===== config.mk =====
export PLATFORM = asap7
export DESIGN_NAME = debug_trace_fifo
export DESIGN_NICKNAME = d
export VERILOG_FILES = /design/src/rtl/debug_trace_fifo.sv
export SDC_FILE = /design/constraint.sdc
export NUM_CORES = 1
export LEC_CHECK = 0
export BUFFER_PORTS_ARGS = -buffer_cell BUFx2_ASAP7_75t_R
export CORE_UTILIZATION = 45
export CORNER = TC
export CTS_BUF_LIST = BUFx2_ASAP7_75t_R
export DETAILED_ROUTE_END_ITERATION = 16
export HOLD_SLACK_MARGIN = 3.0
export PLACE_DENSITY = 0.68
export SYNTH_ARGS = -nofsm -noshare
export SYNTH_HDL_FRONTEND = slang
export SYNTH_SLANG_ARGS = --single-unit

===== constraint.sdc =====
# times in ps, capacitances in fF
create_clock -name clk -period 470 [get_ports clk]
set_clock_uncertainty 20 [all_clocks]
set_input_delay 23.5 -clock clk [delete_from_list [all_inputs] [get_ports clk]]
set_output_delay 23.5 -clock clk [all_outputs]
set_load 1 [all_outputs]

===== src/rtl/debug_trace_fifo.sv =====
// Trace capture FIFO: buffers {PC, instruction} samples from a core for a debug consumer.
// Optional macro TRACE_DEDUP_EN suppresses repeated PCs, such as a core stalled on one instruction.
module debug_trace_fifo #(
    parameter int DEPTH = 16,
    parameter int CNT_W = 16
) (
    input  logic                     clk,
    input  logic                     rst_n,
    input  logic                     trace_en,
    input  logic                     clear,
    input  logic [31:0]              debug_pc,
    input  logic [31:0]              debug_instr,
    output logic                     out_valid,
    input  logic                     out_ready,
    output logic [31:0]              out_pc,
    output logic [31:0]              out_instr,
    output logic [$clog2(DEPTH):0]   count,
    output logic                     overflow,
    output logic [CNT_W-1:0]         drop_cnt
);

    localparam int AW = $clog2(DEPTH);

    logic [63:0]      traceMem [DEPTH];
    logic [AW-1:0]    wrPtr_q, wrPtr_d;
    logic [AW-1:0]    rdPtr_q, rdPtr_d;
    logic [AW:0]      count_q, count_d;
    logic             overflow_q, overflow_d;
    logic [CNT_W-1:0] dropCnt_q, dropCnt_d;

    logic             candidate;
    logic             full;
    logic             pop;
    logic             pushAccept;
    logic             pushDrop;
    logic [63:0]      headEntry;

`ifdef TRACE_DEDUP_EN
    // History covers both accepted and dropped candidates, so a stall while full is not counted repeatedly.
    logic [31:0] lastPc_q, lastPc_d;
    logic        lastPcValid_q, lastPcValid_d;

    assign candidate = trace_en && !(lastPcValid_q && (debug_pc == lastPc_q));

    always_comb begin
        lastPc_d      = lastPc_q;
        lastPcValid_d = lastPcValid_q;
        if (clear) begin
            lastPcValid_d = 1'b0;
        end else if (candidate) begin
            lastPc_d      = debug_pc;
            lastPcValid_d = 1'b1;
        end
    end

    always_ff @(posedge clk or negedge rst_n) begin
        if (!rst_n) begin
            lastPc_q      <= '0;
            lastPcValid_q <= 1'b0;
        end else begin
            lastPc_q      <= lastPc_d;
            lastPcValid_q <= lastPcValid_d;
        end
    end
`else
    assign candidate = trace_en;
`endif

    assign full       = (count_q == (AW+1)'(DEPTH));
    assign out_valid  = (count_q != '0);
    assign pop        = out_valid && out_ready && !clear;
    assign pushAccept = candidate && !clear && (!full || pop);
    assign pushDrop   = candidate && !clear && full && !pop;

    always_comb begin
        wrPtr_d    = wrPtr_q;
        rdPtr_d    = rdPtr_q;
        count_d    = count_q;
        overflow_d = overflow_q;
        dropCnt_d  = dropCnt_q;
        if (clear) begin
            wrPtr_d    = '0;
            rdPtr_d    = '0;
            count_d    = '0;
            overflow_d = 1'b0;
            dropCnt_d  = '0;
        end else begin
            if (pushAccept) begin
                wrPtr_d = wrPtr_q + AW'(1);
            end
            if (pop) begin
                rdPtr_d = rdPtr_q + AW'(1);
            end
            if (pushAccept && !pop) begin
                count_d = count_q + (AW+1)'(1);
            end else if (pop && !pushAccept) begin
                count_d = count_q - (AW+1)'(1);
            end
            if (pushDrop) begin
                overflow_d = 1'b1;
                if (dropCnt_q != '1) begin
                    dropCnt_d = dropCnt_q + CNT_W'(1);
                end
            end
        end
    end

    always_ff @(posedge clk or negedge rst_n) begin
        if (!rst_n) begin
            wrPtr_q    <= '0;
            rdPtr_q    <= '0;
            count_q    <= '0;
            overflow_q <= 1'b0;
            dropCnt_q  <= '0;
        end else begin
            wrPtr_q    <= wrPtr_d;
            rdPtr_q    <= rdPtr_d;
            count_q    <= count_d;
            overflow_q <= overflow_d;
            dropCnt_q  <= dropCnt_d;
        end
    end

    // Storage is deliberately unreset; the head is masked to zero whenever the FIFO is empty.
    always_ff @(posedge clk) begin
        if (pushAccept) begin
            traceMem[wrPtr_q] <= {debug_pc, debug_instr};
        end
    end

    assign headEntry = traceMem[rdPtr_q];
    assign out_pc    = out_valid ? headEntry[63:32] : 32'h0;
    assign out_instr = out_valid ? headEntry[31:0]  : 32'h0;
    assign count     = count_q;
    assign overflow  = overflow_q;
    assign drop_cnt  = dropCnt_q;

endmodule


=== Yosys cells after proc, flatten, opt, wreduce, memory -nomap -nowiden ===
Memory sizes are Yosys's and may differ from the RTL's.
Index checks and enable logic that the tools add are counted.

* Memory bits (writable): 1,024
* Memory bits (read-only): 0
* Register bits: 30
* Output and inout port bits: 87
* Bits in latches: 0
* Memories kept: 1
* Input port bits: 69
* Logic and storage cells: 49

* Equality and inequality tests: 2
* Div/mod/pow operators: 0
* $mul: 0
* Bitwise operators: 0
* Shift-type cells: 0
* $lt $le $gt $ge: 0
* Muxes and demuxes: 16
* Add/sub/neg operators: 5
* Reductions and logical operators: 20

{| class="wikitable"
|+ Memories
! name !! words !! bits a word !! read ports !! clocked after memory_dff !! wr ports !! RTL line !! source
|-
| traceMem || 16 || 64 || 1 || 0 || 1 || 24 || <nowiki>logic [63:0] traceMem [DEPTH];</nowiki>
|}

{| class="wikitable"
|+ Operators with widths
! cell !! number
|-
| $mux W32 || 2
|-
| $mux W16 || 3
|-
| $add A16 B1 Y16 const B || 1
|-
| $mux W4 || 4
|-
| $ne A16 B16 Y1 const B || 1
|-
| $mux W5 || 3
|-
| $add A4 B1 Y4 const B || 2
|-
| $logic_and A1 B1 Y1 || 8
|-
| $reduce_bool A2 Y1 || 4
|-
| $add A5 B1 Y5 const B || 1
|-
| $eq A5 B5 Y1 const B || 1
|-
| $reduce_bool A5 Y1 || 1
|-
| $sub A5 B1 Y5 const B || 1
|-
| $logic_not A1 Y1 || 4
|-
| $mux W1 || 4
|-
| $reduce_bool A3 Y1 || 1
|-
| $reduce_and A2 Y1 || 1
|-
| $logic_or A1 B1 Y1 || 1
|}

=== Logic depth before layout (Yosys ltp) ===
Gate-level depths: netlist of the first run.

* Word-level depth: 10
* Depth in mapped cells: 11
* Gate-level depth less buffers: 9

=== Least setup slack after synthesis of the first run ===
OpenSTA, ideal clock, no wires.

* Path type: flip-flop to flip-flop
* From: reg count_q[2] (netlist: count[2])
* To: reg count_q[3] (netlist: count[3])
* Path buffers: 1
* Cell stages (with the launch flop): 11
* Data required time: 441.2 ps
* Library setup time: 8.8 ps
* Period minus slack after synthesis: 412.2 ps
* Arrival: 383.5 ps
* Path slack: 57.8 ps
* Cells stage by stage: DFFASRHQNx1 > AND4x2 > OA211x2 > BUFx3 > AOI211x1 > MAJx2 > FAx1 > INVx1 > OR3x1 > AO32x1 > AO21x1

* Longest elaborated chain between the ends: 8
* Elaborated cells between the ends (all ways): 17
* Those cells by class: add/sub: 2; eq/ne: 1; mux: 3; reduce/logical: 11

{| class="wikitable"
|+ Ends and longest elaborated chain
! item !! RTL line !! source
|-
| start: declaration || 27 || <nowiki>logic [AW:0] count_q, count_d;</nowiki>
|-
| start signal: assignment || 118 || <nowiki>count_q <= count_d;</nowiki>
|-
| parallel branches: the longest is 8 deep, another holds $sub A5 B1 Y5 || n/a ||
|}

Parallel ways; which one is timed is not known. The select of a mux whose other input is x is not followed.
A chain may end at the register's enable or synchronous reset.

=== Worst setup path in the final report of the first run ===
* From: reg rdPtr_q[1]
* To: out out_pc[10]

* Longest elaborated chain between the ends: 2

{| class="wikitable"
|+ Ends and longest elaborated chain
! item !! RTL line !! source
|-
| start: declaration || 26 || <nowiki>logic [AW-1:0] rdPtr_q, rdPtr_d;</nowiki>
|-
| start signal: assignment || 117 || <nowiki>rdPtr_q <= rdPtr_d;</nowiki>
|-
| $mem_v2 Z16 W64 || n/a ||
|-
| $mux W32 || 132 || <nowiki>assign out_pc = out_valid ? headEntry[63:32] : 32'h0;</nowiki>
|-
| end: declaration || 15 || <nowiki>output logic [31:0] out_pc,</nowiki>
|}

Every way passes these cells.

==> impl_metrics.py, run 1 <==
metrics = {
    "die": {
        "core_sq_um": 1610,
        "die_x_um": 42.2,
        "pin_count": 156,
        "start_util_pct": 45.4,
        "rows": 148,
        "die_area_sq_um": 1780,
        "die_y_um": 42.2,
    },
    "synth": {
        "synth_top_area_share_pct": 41.0,
        "synth_seq_cells": 1054,
        "synth.area.top_cells": "DFFHQNx1 41%, NAND2x1 19%, OA21x2 15%",
        "synth_top_cell_by_area": "DFFHQNx1",
        "netlist_area_sq_um": 729,
        "synth_area_per_cell_sq_um": 0.126,
        "synthCells": 5787,
        "yosysUniqueCellTypes": 33,
        "yosys_warnings": 1,
        "yosysSeqAreaShare_pct": 42.5,
    },
    "sta": {
        "period_share_pct": 114,
        "setup_viol": 64,
        "fin_ws_ps": -68.0,
        "fin_crit_ps": 538,
        "tightest_slew_ps": 235,
        "tns_ps": -3386,
        "relSlewSlack_pct": 26.6,
        "hold_viol_final": 0,
        "drv_slew": 0,
        "fmax_mhz": 1860,
        "rsz0062_at_grt": "true",
    },
    "clock_network": {
        "cts.reportedPaths.clkPinSlew_ps": 29,
        "clockBufferDepth": 3,
        "h-tree-depth": 4,
        "cts_tree": "done",
        "cts-root-buf": "BUFx2",
        "cts_buffers": 184,
        "cts.sinks": 1054,
        "clk_latency_ps": 155,
    },
    "cells_and_area": {
        "antenna-diode-count": 0,
        "syn2layout_area_growth_pct": 14.5,
        "drive_gt1_share_pct": 45.9,
        "final_cell_mix": "1516 x NAND2x1, 1098 x OA21x2, 1066 x BUFx2",
        "instances_no_fill": 7047,
        "finalNetCount": 6625,
        "fin_area_sq_um": 835,
        "final_common_cell": "NAND2x1",
    },
    "drt": {
        "drtPass1Iterations": 6,
        "dr_total_vias": 53700,
        "vias_per_cell": 7.62,
        "drc": 0,
        "wl_per_cell_um": 2.44,
        "drt_first_iter_violations": 833,
        "finalWirelength_mm": 17.2,
        "antenna_left": 0,
    },
    "power_and_ir_drop": {
        "power_mw": 8.55,
        "p_leak_nw": 837,
        "powerDensity_nw_per_um2": 10200,
        "ir_drop_mv": 3.35,
    },
    "global_route": {
        "grt_first_pass_wirelength_mm": 25.0,
        "grt_pass1_vias": 47000,
        "grt_use_total_pct": 10.8,
        "grt-ovfl-total": 0,
        "grt_max_degree": 130,
    },
    "outcome": {
        "violations": "setup timing",
        "status": "finished, violations left",
    },
    "worst_setup_path": {
        "slowest_delay_ps": 84,
        "r2r_slack_ps": 8,
        "critPathLaunch": "rdPtr_q[1]",
        "worst_path_max_delay_cell": "DFFASRHQNx1",
        "r2r_end": "traceMem[14][27]",
        "path_max_fanout": 129,
        "worstPathRequired_ps": 427,
        "cp_cell_sequence": "BUFx10 > OR3x1 > AND3x1 > OA21x2 > BUFx2",
        "ff2ff_path_depth": 8,
        "worstSetupStartpointType": "flop",
        "timing.rr.start": "count[2]",
        "crit_path_end_kind": "primary output",
        "critPathArrivalTime_ps": 495,
        "crit_end": "out_pc[10]",
        "path_class": "reg -> out",
    },
    "run": {
        "maxCapViolations": 0,
    },
    "place": {
        "placed_area_sq_um": 731,
        "gp_congestion": 0.550,
        "preCtsSetupSlack_ps": 21.7,
        "dp.cells": 5956,
        "hpwlAfterDp_mm": 8.57,
        "portBuffers": 155,
    },
    "hold_path": {
        "hp-class": "in -> reg",
    },
}
==> state kept, by name, summed over array words and instances (netlist names) <==
register,cells
rdPtr_q,4
count,5
drop_cnt,16
overflow,1
wrPtr_q,4
traceMem,1024
==> worst min-delay path by stage <==
stage / startpoint / endpoint / slack [ps] / cells past startpoint
global route: debug_pc[1] / traceMem[1][33] / 4 / 10
global placement: rst_n / drop_cnt[15] / 31 / 1
finish: debug_pc[2] / traceMem[4][34] / 31 / 10
detailed placement: rst_n / drop_cnt[15] / 32 / 1
floorplan: rst_n / count[0] / -18 / 0
CTS: rst_n / drop_cnt[10] / 5 / 11
==> synthesized netlist by cell type (all sizes together) <==
cell	instances
BUF	520
FA	1
XOR2	2
TIEHI	1
OAI21	8
AO32	2
XNOR2	4
AND2	7
AOI21	1
OR4	16
AND3	135
AO31	1
OR5	2
AND5	2
AO21	13
NAND2	1543
AND4	3
OA21	1098
MAJ	1
OA211	525
OR2	11
AOI211	5
NOR3	1
NOR2	7
OR3	277
DFFASRHQN	30
DFFHQN	1024
INV	547
==> cell families after synthesis <==
kind of cell | Yosys count | synth area share (%)
buf+inv | 1067 | 8.92
compound gates | 1653 | 24.3
other cells | 1 | 0.00600
flops | 1054 | 42.5
simple gates | 2004 | 24.1
fa+ha+maj | 2 | 0.0460
xor+xnor | 6 | 0.132
==> worst max-delay path: cells and delay by family, from the launching register on <==
kind | cells | cell delay, ps
AO/OA/AOI/OAI | 1 | 25
flip-flops | 1 | 84
AND/OR/NAND/NOR | 2 | 86
buffers and inverters | 2 | 79
==> area by class of cell <==
cell class	instances	area, sq um
sequential	1054	310
tap	371	10.8
multi-input combinational	3666	356
timing repair inverter	2	0.219
clock buffer	293	21.4
tie	30	1.31
timing repair buffer	1070	110
inverter	547	24.5
clock inverter	14	0.875
fill	8056	771
==> timing repair <==
action                      CTS  global route
cloned                       28            62
setup buffers                15            18
setup endpoints to repair    65            66
pin swaps                    48           117
resized for setup           132           204
hold buffers                660             4
hold endpoints to repair   1084            12
==> metrics by stage <==
stage	hold WS, ps	util [%]
finish	30.7	52.0
global route	4.00	52.0
CTS	4.79	50.7
global placement	31.2	45.5
floorplan	-17.7	-
detailed placement	31.9	45.5
==> where the power goes <==
group          leakage, nW  switching (mW)  internal [mW]  total [mW]
clock network         20.8           0.966          0.618        1.58
registers              230           0.288           3.18        3.47
logic                  586            1.48           2.00        3.49
total                  837            2.74           5.81        8.55
==> per-layer routing <==
layer	track usage, %	wire (um)
M7	0	0
M4	2.09	1840
M5	2.03	338
M3	21.4	8250
M6	0	0
M2	26.9	6810
No activity file was read; power rests on OpenSTA's default activity.
==> run 2, diff against run 1 <==
--- a/config.mk
+++ b/config.mk
@@ -8,7 +8,7 @@
 export BUFFER_PORTS_ARGS = -buffer_cell BUFx2_ASAP7_75t_R
 export CORE_UTILIZATION = 45
 export CORNER = TC
-export CTS_BUF_LIST = BUFx2_ASAP7_75t_R
+export CTS_BUF_LIST = BUFx4_ASAP7_75t_R
 export DETAILED_ROUTE_END_ITERATION = 16
 export HOLD_SLACK_MARGIN = 3.0
 export PLACE_DENSITY = 0.68
==> impl_metrics.py, run 2 (synthesis gave the netlist of run 1 again) <==
metrics = {
    "outcome": {
        "violations": "setup timing",
        "status": "finished, violations left",
    },
    "power_and_ir_drop": {
        "internal_power_mw": 6.33,
        "powerDensity_nw_per_um2": 10800,
        "power_frac_seq_pct": 38.5,
        "swShare_pct": 30.2,
        "clkPwrFrac_pct": 22.6,
        "ir_drop_mv": 3.98,
        "combPwrFrac_pct": 38.9,
        "p_leak_nw": 857,
        "switchingPower_mw": 2.74,
    },
    "cells_and_area": {
        "final_cell_mix": "1510 x NAND2x1, 1098 x OA21x2, 1024 x DFFHQNx1",
        "finalNetCount": 6570,
        "top_register": "traceMem",
        "largest_reg_flops": 1024,
        "utilization_pct": 52.4,
        "drive_gt1_share_pct": 45.5,
        "antenna-diode-count": 0,
        "syn2layout_area_growth_pct": 15.5,
        "final_common_cell": "NAND2x1",
    },
    "die": {
        "rows": 148,
        "pin_count": 156,
        "core_sq_um": 1610,
        "die_x_um": 42.2,
        "start_util_pct": 45.4,
        "die_y_um": 42.2,
        "die_area_sq_um": 1780,
    },
    "drt": {
        "drtPass1Iterations": 4,
        "drt_first_iter_violations": 779,
        "dr_wl_m4_mm": 1.79,
        "wl_per_cell_um": 2.48,
        "drc": 0,
        "vias_per_cell": 7.69,
        "drt-m2-wl_mm": 6.93,
        "finalWirelength_mm": 17.3,
        "maxUsedRoutingLayer": "M6",
        "routed-wl-m3_mm": 8.27,
        "dr_total_vias": 53700,
        "antenna_left": 0,
    },
    "clock_network": {
        "cts_tree": "done",
        "cts-root-buf": "BUFx4",
        "h-tree-depth": 4,
        "cts.reportedPaths.clkPinSlew_ps": 19,
        "cts.sinks": 1054,
        "cts_buffers": 183,
        "clockBufferDepth": 3,
        "clk_latency_ps": 132,
    },
    "worst_setup_path": {
        "cp_cell_sequence": "BUFx10 > OR3x1 > AND3x1 > OA21x2 > BUFx2",
        "worstPathRequired_ps": 427,
        "path_class": "reg -> out",
        "worst_path_max_delay_cell": "DFFASRHQNx1",
        "crit_buf_inv": 2,
        "crit_path_end_kind": "primary output",
        "path_max_fanout": 129,
        "cpLargestDelayFamily": "simple AND/OR/NAND/NOR gates",
        "worstSetupStartpointType": "flop",
        "critPathArrivalTime_ps": 492,
        "slowest_delay_ps": 80,
    },
    "sta": {
        "fin_crit_ps": 536,
        "setup_viol": 63,
        "tns_ps": -2350,
        "hold_viol_final": 0,
        "drv_slew": 0,
        "fin_ws_ps": -65.7,
        "tightest_slew_ps": 287,
        "hold_slack_ps": 20.4,
        "rsz0062_at_grt": "true",
        "fmax_mhz": 1870,
        "relSlewSlack_pct": 10.4,
        "period_share_pct": 114,
    },
    "global_route": {
        "grt_use_total_pct": 11.0,
        "grt-ovfl-total": 0,
        "grt_first_pass_wirelength_mm": 25.4,
        "grt_pass1_vias": 47100,
        "grt_max_degree": 130,
    },
    "hold_path": {
        "hp-class": "in -> reg",
    },
    "place": {
        "preCtsSetupSlack_ps": 21.7,
        "hpwlAfterDp_mm": 8.57,
        "gp_congestion": 0.550,
        "portBuffers": 155,
    },
    "run": {
        "maxCapViolations": 0,
    },
}
## run 2: cell types whose count changed in the layout (fill, tap and decap cells not counted), moves of 10 or more
| cell | previous run | this run |
|---|---|---|
| BUFx2 | 1066 | 710 |
| BUFx12f | 56 | 71 |
| BUFx6f | 53 | 63 |
| BUFx4 | 1 | 289 |
## run 2: final cells by class
class | count | area [sq um]
Clock buffer | 288 | 29.4
Clock inverter | 13 | 0.831
Fill cell | 7934 | 764
Inverter | 547 | 24.2
Multi-Input combinational cell | 3665 | 356
Sequential cell | 1054 | 310
Tap cell | 371 | 10.8
Tie cell | 30 | 1.31
Timing Repair Buffer | 1019 | 109
## run 2: what timing repair did
item,4_1_cts,5_1_grt
setup endpoints to repair,64,66
pin swaps,78,60
endpoints found under the hold margin,1084,9
gates cloned,59,37
resized for setup,270,113
hold buffers,591,9
setup buffers,20,16
## run 2: path summary, 6_finish.rpt
| kind | cells past startpoint | slack [ps] | start | to |
|---|---|---|---|---|
| setup / recovery | 5 | -66 | rdPtr_q[1] | out_pc[10] |
| hold / removal | 9 | 20 | debug_pc[20] | traceMem[15][52] |
| setup reg to reg | 6 | 15 | count[2] | traceMem[2][25] |
| hold reg to reg | 2 | 46 | traceMem[1][9] | traceMem[1][9] |
| max in group asynchronous | 10 | 354 | rst_n | drop_cnt[8] |
| min in group asynchronous | 10 | 32 | rst_n | overflow |
## run 2: power groups by stage
stage	clock network (mW)	registers, mW	logic (mW)
floorplan	0	3.55	2.21
global placement	0	3.57	2.59
detailed placement	0	3.57	2.60
CTS	2.06	3.49	3.30
global route	2.16	3.51	3.67
finish	2.05	3.49	3.53
## run 2: through the flow
stage	instance area [sq um]	cells	total power, mW
floorplan	730	5816	5.76
global placement	731	5956	6.16
detailed placement	731	5956	6.17
CTS	829	6927	8.84
global route	842	6987	9.34
finish	842	6987	9.07
## run 2: per-layer routing
metal / global-route usage, % / vias up
M7: 0 / -
M6: 0 / 0
M5: 1.94 / 2
M4: 2.34 / 375
M3: 21.9 / 3115
M2: 27.4 / 29800
M1: - / 20500
## run 2: worst register-to-register path, stage by stage, from the launching register on
cell and delay [ps]:
DFFASRHQNx1 84, AND4x2 36, OA211x2 66, OR3x1 59, BUFx24 37, NAND2x1 108
OA21x2 28
==> run 3, diff against run 2 <==
--- a/config.mk
+++ b/config.mk
@@ -11,7 +11,7 @@
 export CTS_BUF_LIST = BUFx4_ASAP7_75t_R
 export DETAILED_ROUTE_END_ITERATION = 16
 export HOLD_SLACK_MARGIN = 3.0
-export PLACE_DENSITY = 0.68
+export PLACE_DENSITY = 0.7
 export SYNTH_ARGS = -nofsm -noshare
 export SYNTH_HDL_FRONTEND = slang
 export SYNTH_SLANG_ARGS = --single-unit
==> constraint.sdc (replaced) <==
# times in ps, capacitances in fF
create_clock -name clk -period 490 [get_ports clk]
set_clock_uncertainty 20 [all_clocks]
set_input_delay 98 -clock clk [delete_from_list [all_inputs] [get_ports clk]]
set_output_delay 98 -clock clk [all_outputs]
set_load 1 [all_outputs]
==> impl_metrics.py, run 3 (synthesis gave the netlist of run 1 again) <==
metrics = {
    "cells_and_area": {
        "syn2layout_area_growth_pct": 10.0,
        "final_cell_mix": "1536 x NAND2x1, 1098 x OA21x2, 1024 x DFFHQNx1",
        "final_common_cell": "NAND2x1",
        "instances_no_fill": 6557,
        "largest_reg_flops": 1024,
        "top_register": "traceMem",
        "finalNetCount": 6128,
        "drive_gt1_share_pct": 41.3,
        "antenna-diode-count": 0,
    },
    "sta": {
        "fmax_mhz": 1740,
        "fin_ws_ps": -83.8,
        "fin_crit_ps": 574,
        "relSlewSlack_pct": 48.1,
        "drv_slew": 0,
        "period_share_pct": 117,
        "hold_viol_final": 0,
        "tightest_slew_ps": 166,
        "setup_viol": 64,
        "rsz0062_at_grt": "true",
    },
    "drt": {
        "finalWirelength_mm": 16.7,
        "drc": 0,
        "antenna_left": 0,
        "drtPass1Iterations": 4,
        "wl_per_cell_um": 2.55,
        "drt_first_iter_violations": 814,
        "dr_total_vias": 51600,
        "vias_per_cell": 7.87,
    },
    "run": {
        "maxCapViolations": 0,
    },
    "clock_network": {
        "cts.sinks": 1054,
        "clockBufferDepth": 3,
        "cts_tree": "done",
        "h-tree-depth": 4,
        "clk_latency_ps": 132,
        "cts-root-buf": "BUFx4",
        "cts.reportedPaths.clkPinSlew_ps": 18,
        "cts_buffers": 183,
    },
    "global_route": {
        "grt-ovfl-total": 0,
        "grt_use_total_pct": 10.9,
        "grt_pass1_vias": 45400,
        "grt_max_degree": 130,
        "grt_first_pass_wirelength_mm": 25.1,
    },
    "die": {
        "core_sq_um": 1610,
        "die_area_sq_um": 1780,
        "die_y_um": 42.2,
        "die_x_um": 42.2,
        "start_util_pct": 45.4,
        "rows": 148,
        "pin_count": 156,
    },
    "power_and_ir_drop": {
        "switchingPower_mw": 2.59,
        "ir_drop_mv": 4.44,
        "swShare_pct": 30.5,
        "power_mw": 8.49,
        "power_frac_seq_pct": 39.4,
        "clkPwrFrac_pct": 22.9,
        "combPwrFrac_pct": 37.7,
        "internal_power_mw": 5.90,
        "powerDensity_nw_per_um2": 10600,
        "p_leak_nw": 802,
    },
    "place": {
        "dp.cells": 5982,
        "hpwlAfterDp_mm": 8.65,
        "gp_congestion": 0.560,
        "portBuffers": 155,
    },
    "worst_setup_path": {
        "path_max_fanout": 47,
        "critPathArrivalTime_ps": 456,
        "worstSetupStartpointType": "flop",
        "crit_path_end_kind": "primary output",
        "path_class": "reg -> out",
        "worstPathRequired_ps": 372,
    },
    "outcome": {
        "violations": "setup timing",
        "status": "finished, violations left",
    },
    "hold_path": {
        "hp-class": "in -> reg",
    },
}
## run 3: critical path, cell delays in order (launching register included)
cell and delay (ps):
DFFASRHQNx1 62, BUFx6f 26, BUFx12f 24, BUFx24 32
NAND2x1 29, OA211x2 31, OR3x1 16, AND3x1 29
OA21x2 26, BUFx3 18
## run 3: through the flow
| stage | util (%) | cell area, sq um | setup slack (ps) | setup TNS (ps) | hold slack (ps) |
|---|---|---|---|---|---|
| finish | 49.9 | 802 | -83.8 | -4795 | 24.6 |
| global route | 49.9 | 802 | -117 | -6712 | 3.84 |
| CTS | 49.8 | 799 | -91.2 | -5341 | 3.20 |
| detailed placement | 45.7 | 734 | 14.0 | 0 | 44.6 |
| global placement | 45.7 | 734 | 12.5 | 0 | 43.3 |
| floorplan | - | 730 | 72.2 | 0 | 39.5 |
## run 3: layout make-up
type,instances,area [sq um]
Inverter,547,24.1
Tie cell,30,1.31
Clock inverter,40,2.57
Fill cell,7875,804
Sequential cell,1054,310
Tap cell,371,10.8
Timing Repair Buffer,577,70.7
Multi-Input combinational cell,3665,354
Clock buffer,273,27.9
## run 3: routing by layer
layer  up-vias  global-route usage [%]  wire (um)  part of all wire, %
M2       28700                    27.0       6660                   40
M7           -                       0          0                    0
M5           2                    2.13        369                  2.2
M4         351                    2.48       1790                   11
M3        3020                    21.7       7880                   47
M6           0                       0          0                    0
M1       19600                       -          -                    -
## run 3: power by group through the flow
| stage | clock network, mW | logic (mW) | registers [mW] |
|---|---|---|---|
| floorplan | 0 | 2.12 | 3.40 |
| global placement | 0 | 2.54 | 3.43 |
| detailed placement | 0 | 2.56 | 3.43 |
| CTS | 1.96 | 3.16 | 3.34 |
| global route | 2.06 | 3.34 | 3.36 |
| finish | 1.95 | 3.20 | 3.34 |
## run 3: what timing repair did
action	4_1_cts	5_1_grt
gates resized for setup	280	30
endpoints found under the setup margin	65	65
hold buffers	153	5
setup buffers	31	4
gates cloned	59	11
hold endpoints to repair	1064	31
pin swaps	59	21
## run 3: path summary, 6_finish.rpt
path	from	endpoint	slack [ps]	depth (start not counted)
max	rdPtr_q[0]	out_pc[27]	-84	9
min	out_ready	count[4]	25	5
max reg2reg	count[1]	count[3]	9	11
min reg2reg	traceMem[13][53]	traceMem[13][53]	45	2
max in group asynchronous	rst_n	rdPtr_q[1]	381	5
min in group asynchronous	rst_n	count[4]	28	5
